**config.mk**
```make
export PLATFORM = ihp-sg13g2
export DESIGN_NAME = i4001_master_flat
export DESIGN_NICKNAME = d
export VERILOG_FILES = /design/src/rtl/i4001_master_if.sv /design/src/rtl/i4001_master.sv /design/src/flat_wrapper.sv
export SDC_FILE = /design/constraint.sdc
export NUM_CORES = 1
export LEC_CHECK = 0
export BUFFER_PORTS_ARGS = -buffer_cell sg13g2_buf_2
export CORE_ASPECT_RATIO = 0.9
export CORE_MARGIN = 24
export CORE_UTILIZATION = 38
export DETAILED_ROUTE_END_ITERATION = 16
export PLACE_DENSITY_LB_ADDON = 0.08
export SLEW_MARGIN = 10
export SYNTH_ARGS = -nofsm -noshare
export SYNTH_HDL_FRONTEND = slang
export SYNTH_SLANG_ARGS = --single-unit
```
**constraint.sdc**
```tcl
create_clock -name CLK -period 1.3 [get_ports CLK]
set_input_delay 0.26 -clock CLK [delete_from_list [all_inputs] [get_ports CLK]]
set_output_delay 0.26 -clock CLK [all_outputs]
set_load 0.02 [all_outputs]
```
**src/rtl/i4001_master_if.sv**
```systemverilog
// i4001_master_if
// Bundles the CPU-side request/response handshake and the memory pin bus
// of the i4001 memory initiator.
//   master modport : the initiator (drives req_ready, rsp_*, wr_err, pc, mem_we/addr/din)
//   slave  modport : the environment (drives req*, mem_dout)
// Parameters: ADDR_W (memory address width), DATA_W (memory word width).
interface i4001_master_if #(
    parameter int ADDR_W = 7,
    parameter int DATA_W = 16
);
    logic              req;
    logic              req_we;
    logic              req_seq;
    logic [ADDR_W-1:0] req_addr;
    logic [DATA_W-1:0] req_wdata;
    logic              req_ready;
    logic              rsp_valid;
    logic [DATA_W-1:0] rsp_data;
    logic              wr_err;
    logic [ADDR_W-1:0] pc;
    logic              mem_we;
    logic [ADDR_W-1:0] mem_addr;
    logic [DATA_W-1:0] mem_din;
    logic [DATA_W-1:0] mem_dout;

    modport master (
        input  req, req_we, req_seq, req_addr, req_wdata, mem_dout,
        output req_ready, rsp_valid, rsp_data, wr_err, pc, mem_we, mem_addr, mem_din
    );

    modport slave (
        output req, req_we, req_seq, req_addr, req_wdata, mem_dout,
        input  req_ready, rsp_valid, rsp_data, wr_err, pc, mem_we, mem_addr, mem_din
    );
endinterface

```
**src/rtl/i4001_master.sv**
```systemverilog
// i4001_master
// Bus initiator for the i4001 program/data memory. Accepts one read or
// write request at a time from the CPU core, sequences WE/address/data to
// a block RAM, absorbs the RAM read latency and returns read data with a
// one-cycle valid pulse. An internal program counter supplies the address
// for sequential fetches and is post-incremented by every accepted request.
// Ports:
//   CLK   : system clock, rising edge
//   RST_N : asynchronous active-low reset
//   bus   : i4001_master_if.master (request/response handshake + memory pins)
// Parameters: ADDR_W, DATA_W, RD_LATENCY (1, or 2 when the RAM output register is used).
// Optional feature macro: I4001_RDBACK_EN -- every write is re-read and
// compared; a mismatch pulses wr_err for one cycle.
module i4001_master #(
    parameter int ADDR_W     = 7,
    parameter int DATA_W     = 16,
    parameter int RD_LATENCY = 1
) (
    input logic             CLK,
    input logic             RST_N,
    i4001_master_if.master  bus
);

    localparam logic [1:0] LAT = 2'(RD_LATENCY);

    typedef enum logic [2:0] {
        S_IDLE     = 3'd0,
        S_WR       = 3'd1,
        S_RD_WAIT  = 3'd2,
        S_RESP     = 3'd3
`ifdef I4001_RDBACK_EN
        ,
        S_VFY_WAIT = 3'd4,
        S_VFY      = 3'd5
`endif
    } state_t;

    state_t            r_state;
    logic [1:0]        r_cnt;
    logic [ADDR_W-1:0] r_pc;
    logic [ADDR_W-1:0] r_mem_addr;
    logic [DATA_W-1:0] r_mem_din;
    logic              r_mem_we;
    logic              r_req_ready;
    logic              r_rsp_valid;
    logic [DATA_W-1:0] r_rsp_data;

    state_t            w_state_nxt;
    logic [1:0]        w_cnt_nxt;
    logic [ADDR_W-1:0] w_pc_nxt;
    logic [ADDR_W-1:0] w_mem_addr_nxt;
    logic [DATA_W-1:0] w_mem_din_nxt;
    logic              w_mem_we_nxt;
    logic              w_req_ready_nxt;
    logic              w_rsp_valid_nxt;
    logic [DATA_W-1:0] w_rsp_data_nxt;
    logic [ADDR_W-1:0] w_sel_addr;

`ifdef I4001_RDBACK_EN
    logic              r_wr_err;
    logic              w_wr_err_nxt;
`endif

    // Sequential fetches take the address from pc, explicit accesses from the core.
    assign w_sel_addr = bus.req_seq ? r_pc : bus.req_addr;

    // Next-state and next-output decode; every output is registered below.
    always_comb begin
        w_state_nxt     = r_state;
        w_cnt_nxt       = r_cnt;
        w_pc_nxt        = r_pc;
        w_mem_addr_nxt  = r_mem_addr;
        w_mem_din_nxt   = r_mem_din;
        w_mem_we_nxt    = 1'b0;
        w_rsp_valid_nxt = 1'b0;
        w_rsp_data_nxt  = r_rsp_data;
`ifdef I4001_RDBACK_EN
        w_wr_err_nxt    = 1'b0;
`endif
        case (r_state)
            S_IDLE: begin
                if (bus.req && r_req_ready) begin
                    w_mem_addr_nxt = w_sel_addr;
                    w_pc_nxt       = w_sel_addr + ADDR_W'(1);
                    if (bus.req_we) begin
                        w_mem_din_nxt = bus.req_wdata;
                        w_mem_we_nxt  = 1'b1;
                        w_state_nxt   = S_WR;
                    end else begin
                        // Counter runs LAT..0 so capture lands LAT cycles after the address.
                        w_cnt_nxt     = LAT;
                        w_state_nxt   = S_RD_WAIT;
                    end
                end else begin
                    w_state_nxt = S_IDLE;
                end
            end
            S_WR: begin
`ifdef I4001_RDBACK_EN
                // Address is still on the bus; the re-read is issued in the first wait cycle.
                w_cnt_nxt   = LAT - 2'd1;
                w_state_nxt = S_VFY_WAIT;
`else
                w_state_nxt = S_IDLE;
`endif
            end
            S_RD_WAIT: begin
                if (r_cnt == 2'd0) begin
                    w_rsp_data_nxt  = bus.mem_dout;
                    w_rsp_valid_nxt = 1'b1;
                    w_state_nxt     = S_RESP;
                end else begin
                    w_cnt_nxt = r_cnt - 2'd1;
                end
            end
            S_RESP: begin
                w_state_nxt = S_IDLE;
            end
`ifdef I4001_RDBACK_EN
            S_VFY_WAIT: begin
                if (r_cnt == 2'd0) begin
                    w_state_nxt = S_VFY;
                end else begin
                    w_cnt_nxt = r_cnt - 2'd1;
                end
            end
            S_VFY: begin
                // mem_din still holds the data that was written.
                w_wr_err_nxt = (bus.mem_dout != r_mem_din);
                w_state_nxt  = S_IDLE;
            end
`endif
            default: begin
                w_state_nxt = S_IDLE;
            end
        endcase
        w_req_ready_nxt = (w_state_nxt == S_IDLE);
    end

    // State and output registers; reset aborts any transaction in flight.
    always_ff @(posedge CLK or negedge RST_N) begin
        if (!RST_N) begin
            r_state     <= S_IDLE;
            r_cnt       <= 2'd0;
            r_pc        <= '0;
            r_mem_addr  <= '0;
            r_mem_din   <= '0;
            r_mem_we    <= 1'b0;
            r_req_ready <= 1'b1;
            r_rsp_valid <= 1'b0;
            r_rsp_data  <= '0;
        end else begin
            r_state     <= w_state_nxt;
            r_cnt       <= w_cnt_nxt;
            r_pc        <= w_pc_nxt;
            r_mem_addr  <= w_mem_addr_nxt;
            r_mem_din   <= w_mem_din_nxt;
            r_mem_we    <= w_mem_we_nxt;
            r_req_ready <= w_req_ready_nxt;
            r_rsp_valid <= w_rsp_valid_nxt;
            r_rsp_data  <= w_rsp_data_nxt;
        end
    end

`ifdef I4001_RDBACK_EN
    // Read-back mismatch pulse register.
    always_ff @(posedge CLK or negedge RST_N) begin
        if (!RST_N) begin
            r_wr_err <= 1'b0;
        end else begin
            r_wr_err <= w_wr_err_nxt;
        end
    end

    assign bus.wr_err = r_wr_err;
`else
    assign bus.wr_err = 1'b0;
`endif

    assign bus.req_ready = r_req_ready;
    assign bus.rsp_valid = r_rsp_valid;
    assign bus.rsp_data  = r_rsp_data;
    assign bus.pc        = r_pc;
    assign bus.mem_we    = r_mem_we;
    assign bus.mem_addr  = r_mem_addr;
    assign bus.mem_din   = r_mem_din;

endmodule
```
**src/flat_wrapper.sv**
```systemverilog
// flat-port wrapper written by rule: the top's interface ports become plain ports
module i4001_master_flat 
#(
    parameter int ADDR_W     = 7,
    parameter int DATA_W     = 16,
    parameter int RD_LATENCY = 1
)
  (CLK, RST_N, bus_req, bus_req_we, bus_req_seq, bus_req_addr, bus_req_wdata, bus_mem_dout, bus_req_ready, bus_rsp_valid, bus_rsp_data, bus_wr_err, bus_pc, bus_mem_we, bus_mem_addr, bus_mem_din);
  i4001_master_if #(.ADDR_W(ADDR_W), .DATA_W(DATA_W)) bus_i ();
  input logic CLK;
  input logic RST_N;
  input wire logic [$bits(bus_i.req)-1:0] bus_req;
  input wire logic [$bits(bus_i.req_we)-1:0] bus_req_we;
  input wire logic [$bits(bus_i.req_seq)-1:0] bus_req_seq;
  input wire logic [$bits(bus_i.req_addr)-1:0] bus_req_addr;
  input wire logic [$bits(bus_i.req_wdata)-1:0] bus_req_wdata;
  input wire logic [$bits(bus_i.mem_dout)-1:0] bus_mem_dout;
  output wire logic [$bits(bus_i.req_ready)-1:0] bus_req_ready;
  output wire logic [$bits(bus_i.rsp_valid)-1:0] bus_rsp_valid;
  output wire logic [$bits(bus_i.rsp_data)-1:0] bus_rsp_data;
  output wire logic [$bits(bus_i.wr_err)-1:0] bus_wr_err;
  output wire logic [$bits(bus_i.pc)-1:0] bus_pc;
  output wire logic [$bits(bus_i.mem_we)-1:0] bus_mem_we;
  output wire logic [$bits(bus_i.mem_addr)-1:0] bus_mem_addr;
  output wire logic [$bits(bus_i.mem_din)-1:0] bus_mem_din;
  assign bus_i.req = bus_req;
  assign bus_i.req_we = bus_req_we;
  assign bus_i.req_seq = bus_req_seq;
  assign bus_i.req_addr = bus_req_addr;
  assign bus_i.req_wdata = bus_req_wdata;
  assign bus_i.mem_dout = bus_mem_dout;
  assign bus_req_ready = bus_i.req_ready;
  assign bus_rsp_valid = bus_i.rsp_valid;
  assign bus_rsp_data = bus_i.rsp_data;
  assign bus_wr_err = bus_i.wr_err;
  assign bus_pc = bus_i.pc;
  assign bus_mem_we = bus_i.mem_we;
  assign bus_mem_addr = bus_i.mem_addr;
  assign bus_mem_din = bus_i.mem_din;
  i4001_master #(.ADDR_W(ADDR_W), .DATA_W(DATA_W), .RD_LATENCY(RD_LATENCY)) u_core (.CLK(CLK), .RST_N(RST_N), .bus(bus_i));
endmodule
```
# ---- Word-level counts from Yosys, hierarchy flattened
# Cells that the tools add are included.
dict set report op_classes {
  eq_ne 4
  add_sub_neg 2
  reduce_logical 9
  n_mux 14
}
# cell n
set op_table {}
lappend op_table {{2-bit two-way mux} 5}
lappend op_table {{7-bit by 1-bit adder with 7-bit output, second input constant} 1}
lappend op_table {{7-bit two-way mux} 1}
lappend op_table {{3-bit zero test} 2}
lappend op_table {{3-bit case mux with 2 select lines} 1}
lappend op_table {{1-bit two-way mux} 5}
lappend op_table {{2-bit != test, second input constant} 2}
lappend op_table {{2-bit case mux with 2 select lines} 1}
lappend op_table {{2-bit AND reduction} 2}
lappend op_table {{4-bit AND reduction} 1}
lappend op_table {{3-bit by 2-bit equality test with 1-bit output, second input constant} 1}
lappend op_table {{3-bit two-way mux} 1}
lappend op_table {{3-bit AND reduction} 1}
lappend op_table {{2-bit zero test} 1}
lappend op_table {{2-bit by 1-bit != test with 1-bit output, second input constant} 1}
lappend op_table {{2-bit nonzero test} 1}
lappend op_table {{2-bit by 1-bit subtractor with 2-bit output, second input constant} 1}
lappend op_table {{1-bit logical AND} 1}
dict set report word_totals {
  wordCells 38
  inputBits 44
  output_inout_bits 50
  regBits 54
}

# ---- Logic depth before layout (Yosys ltp)
dict set report depth {
  ltp_word 4
  depth_mapped 6
  depth_no_buf 5
}

# ---- Worst setup path after synthesis
# Ideal clock, no wire load.
dict set report synth_timing {
  path_kind {input to register}
  from {in bus_req}
  to {reg u_core.r_mem_din[10] (netlist: u_core.bus.mem_din[10])}
  arrival_ps 1046
  cell_stages 6
  path_slack_ps 135
  path_cell_list {inv_4 nor4_2 nand2_2 buf_8 buf_16 mux2_1}
}
dict set report synth_between {
  elab_chain_len 2
}
# item line
set synth_lines {}
lappend synth_lines {{from (decl)} flat_wrapper.sv:12} ;# input wire logic [$bits(bus_i.req)-1:0] bus_req;
lappend synth_lines {{1-bit logical AND} i4001_master.sv:82} ;# if (bus.req && r_req_ready) begin
lappend synth_lines {{3-bit AND reduction (no source line)} --}
lappend synth_lines {{to (signal assigned)} i4001_master.sv:157} ;# r_mem_din <= w_mem_din_nxt;
lappend synth_lines {{to (decl)} i4001_master.sv:42} ;# logic [DATA_W-1:0] r_mem_din;
# Every way passes these cells.
# A chain may end at the register's enable or synchronous reset.

# ---- Final worst setup path
dict set report layout_timing {
  from {reg u_core.r_pc[0] (netlist: u_core.bus.pc[0])}
  to {reg u_core.r_pc[6] (netlist: u_core.bus.pc[6])}
}
dict set report layout_between {
  elab_chain_len 2
}
# item line
set layout_lines {}
lappend layout_lines {{from (decl)} i4001_master.sv:40} ;# logic [ADDR_W-1:0] r_pc;
lappend layout_lines {{from (signal assigned)} i4001_master.sv:155} ;# r_pc <= w_pc_nxt;
lappend layout_lines {{7-bit two-way mux} i4001_master.sv:65} ;# assign w_sel_addr = bus.req_seq ? r_pc : bus.req_addr;
lappend layout_lines {{7-bit by 1-bit adder with 7-bit output} i4001_master.sv:84} ;# w_pc_nxt = w_sel_addr + ADDR_W'(1);
# Every way passes these cells.

==> impl_results.md <==
- Largest net degree at the start of global routing: 9
- Fmax achieved: 883.6 MHz
- Critical path required time: 1.41 ns
- Critical Path Source Type: flop
- Worst-path cell chain: nand4_1 -> o21ai_1 -> nand4_1 -> nand3_1 -> nand4_1
- Fin. Hold Viols: 0
- Crit Path Class: flop to flop
- Final Max Tran Viols: 0
- Skew-Pair Late Insertion Delay: 0.24 ns
- Most common cell after layout, fill and taps aside: buf_2
- Max FO, Critical Path: 7
- Post-synth top area share: between 60% and 70%
- CTS max path bufs: 2
- Tmin final: 1.132 ns
- Synth cell types: 29
- Simple-Gate Fraction of Synth Area: 8.132%
- Post_cts resized: 0
- DRC violations left: 0
- Xor/xnor share of the synthesized area: 1.758%
- Maximum Capacitance Violations: 0
- Clk_skew: 0.005163 ns
- Syn Inst Count: 172
- Placed cell area: 5037 um^2
- Crit share post-route: 87.06%
- Slowest CP cell: dfrbpq_1
- Slew @ Worst Pin: between 0.2 and 0.3 ns
- Ratio of cells with drive above 1 in the final layout: 43.60%
- Status: finished, final reports clean
- Remaining Overflow, GRT: 0
- Die Y-Extent: 146.9 um
- Worst vdd ir: 0.01124 V
- Max-fanout violation count: 0
- Leakage power: 353.7 nW
- CTS Buf Count: 9
- Top post-synthesis cells by area: dfrbpq_1 (63%), mux2_1 (12%), mux2_2 (5.3%)
- Final setup viols: 0
- Post-CTS Hold Fix Bufs: 0
- Clk slew on worst S/H paths: 0.05 ns
- Initial drt markers: 116
- Syn Area/Cell: 24.00 um^2
- Crit path DAT: 1.24 ns
- CP max stage delay: 0.26 ns
- Power Dens Cells: 1196 nW/um^2
- Cell Area, Synth: 4128 um^2
- Metal4 usage: 0%
- # Post-CTS Setup Buffers: 0
- Grt Metal3 use: 9.287%
- Tapcells: 0
- Compound-gate portion of the synthesized area: ~5.2%
- Clock sink count: 53
- CTS H-tree depth: 3
- Placement Setup Slack: between 0.03 and 0.04 ns
- Sequential element share of the synthesized area: 62.90%
- Hold Path Class: input port to flop
- DRT Wirelength: 8634 um
- Setup WS post-layout: 0.1682 ns
- Placer Congestion: 0.5558
- Area of the die: 23,190 um^2
- Most frequent CP cell: nand4_1
- Root buffer cell: buf_4
- Vias in the first global route: between 1,500 and 2,000
- Crit. End Element: flop
- Die Width: 157.9 um
- Synth warn: 1
- Mux contribution to synthesized area: about 18%
- Largest area contributor in the netlist: dfrbpq_1
- Post-synthesis net count: 216
- Crit path buffers/inverters: 0
- Global-route wire length before repair: 12,770 um
- Nets@finish: 332
- Number of I/O pins: 94
- Slew headroom: about 90%
- Setup TNS: 0 ns
- CP top delay family: simple AND/OR/NAND/NOR gates
- IO buf count: 92
- Largest family of logic cells by synthesized area: multiplexers
- Post-detailed-route count of antenna-violating nets: 0
- Total GRT Usage: 5.167%
- Core Area: 10,340 um^2
- Number of antenna violations at the first check in global routing: 0
- Fin Hold WS: 0.2102 ns
- Core Rows: 25
- FF+latch count, synth: between 50 and 60
- RSZ-0062 raised after global routing: false
- Vias per cell: 5.747
- Ant diodes: 0
- Effective utilization at floorplan: 39.91%
- Global route hottest layer: Metal2
- Fin area: 5184 um^2
- Vias: 1,661
- Wirelength per Cell: 29.88 um
- CTS tree: built
- Grt Metal2 use: roughly 12%
- Syn-to-layout area delta: 25.58%
- Most frequent cells in the layout: buf_2 (100), dfrbpq_1 (53), mux2_1 (28)
- First-pass detailed-route iteration total: 4
- HPWL Detailed: 7026 um
==> power by group <==
| group | total [mW] | internal, mW | switching, mW |
|---|---|---|---|
| combinational | 2.03 | 1.01 | 1.03 |
| clock | 0.610 | 0.262 | 0.347 |
| sequential | 3.56 | 3.27 | 0.284 |
==> final timing paths <==
kind	end	depth (start not counted)	slack [ns]	start
worst max register to register	u_core.bus.pc[6]$_DFFE_PN0P_	5	0.17	u_core.bus.pc[0]$_DFFE_PN0P_
worst min-delay path	u_core.bus.rsp_data[11]$_DFFE_PN0P_	2	0.21	bus_mem_dout[11]
max in group asynchronous	u_core.bus.pc[2]$_DFFE_PN0P_	3	0.70	RST_N
worst min register to register	u_core.r_cnt[1]$_DFFE_PN0P_	1	0.29	u_core.r_cnt[1]$_DFFE_PN0P_
min in group asynchronous	u_core.bus.rsp_data[6]$_DFFE_PN0P_	1	0.26	RST_N
worst max-delay path	u_core.bus.pc[6]$_DFFE_PN0P_	5	0.17	u_core.bus.pc[0]$_DFFE_PN0P_
==> cells by family after synthesis <==
group           after synthesis
xor+xnor                      5
mux                          39
simple gates                 37
compound gates               21
buf+inv                      16
flops                        53
other cells                   1
==> routing by layer <==
layer	vias up	routed length, um
Metal5	-	3
Metal4	2	76
Metal3	13	4431
Metal2	772	4123
Metal1	874	-
==> worst reg2reg max path: cells and delay by family, from the launching register on <==
kind / cells / stage delay, ns
AO/OA/AOI/OAI: 1 / 0.14
flip-flops: 1 / 0.26
AND/OR/NAND/NOR: 4 / 0.60
==> cell type report <==
type	instances	area [um^2]
Fill cell	595	5158
Timing Repair Buffer	114	1040
Clock buffer	9	130.6
Sequential cell	53	2596
Inverter	7	43.55
Multi-Input combinational cell	102	1350
Tie cell	1	7.258
Clock inverter	3	16.33
==> Yosys cell counts <==
library cell / number
nand2_1: 10
a21oi_1: 3
tielo: 1
nand2_2: 1
o21ai_1: 13
buf_4: 1
a221oi_1: 3
inv_1: 6
and2_1: 3
or2_1: 1
dfrbpq_1: 53
xor2_1: 2
nor4_2: 1
mux2_1: 28
buf_2: 2
nand3_1: 4
nand2b_1: 3
inv_4: 1
buf_1: 4
nor2b_1: 1
mux2_2: 11
nor2_1: 7
xnor2_1: 3
or3_1: 1
or4_1: 1
buf_16: 1
a21o_1: 2
nand4_1: 4
buf_8: 1
==> flip-flops by register name, indices dropped and copies added, names as in the netlist <==
| register | cells |
|---|---|
| u_core.r_state | 2 |
| u_core.bus.rsp_valid | 1 |
| u_core.bus.mem_we | 1 |
| u_core.bus.mem_din | 16 |
| u_core.bus.rsp_data | 16 |
| u_core.r_cnt | 2 |
| u_core.bus.pc | 7 |
| u_core.bus.mem_addr | 7 |
| u_core.bus.req_ready | 1 |
==> metrics by stage <==
step                std cells  utilization [%]  power (mW)
floorplan                 172                -       4.810
global placement          277            48.70       5.664
detailed placement        277            48.70       5.675
CTS                       289            50.12       6.287
global route              289            50.12       6.554
finish                    289            50.12       6.200
No activity file was read; power rests on OpenSTA's default activity.
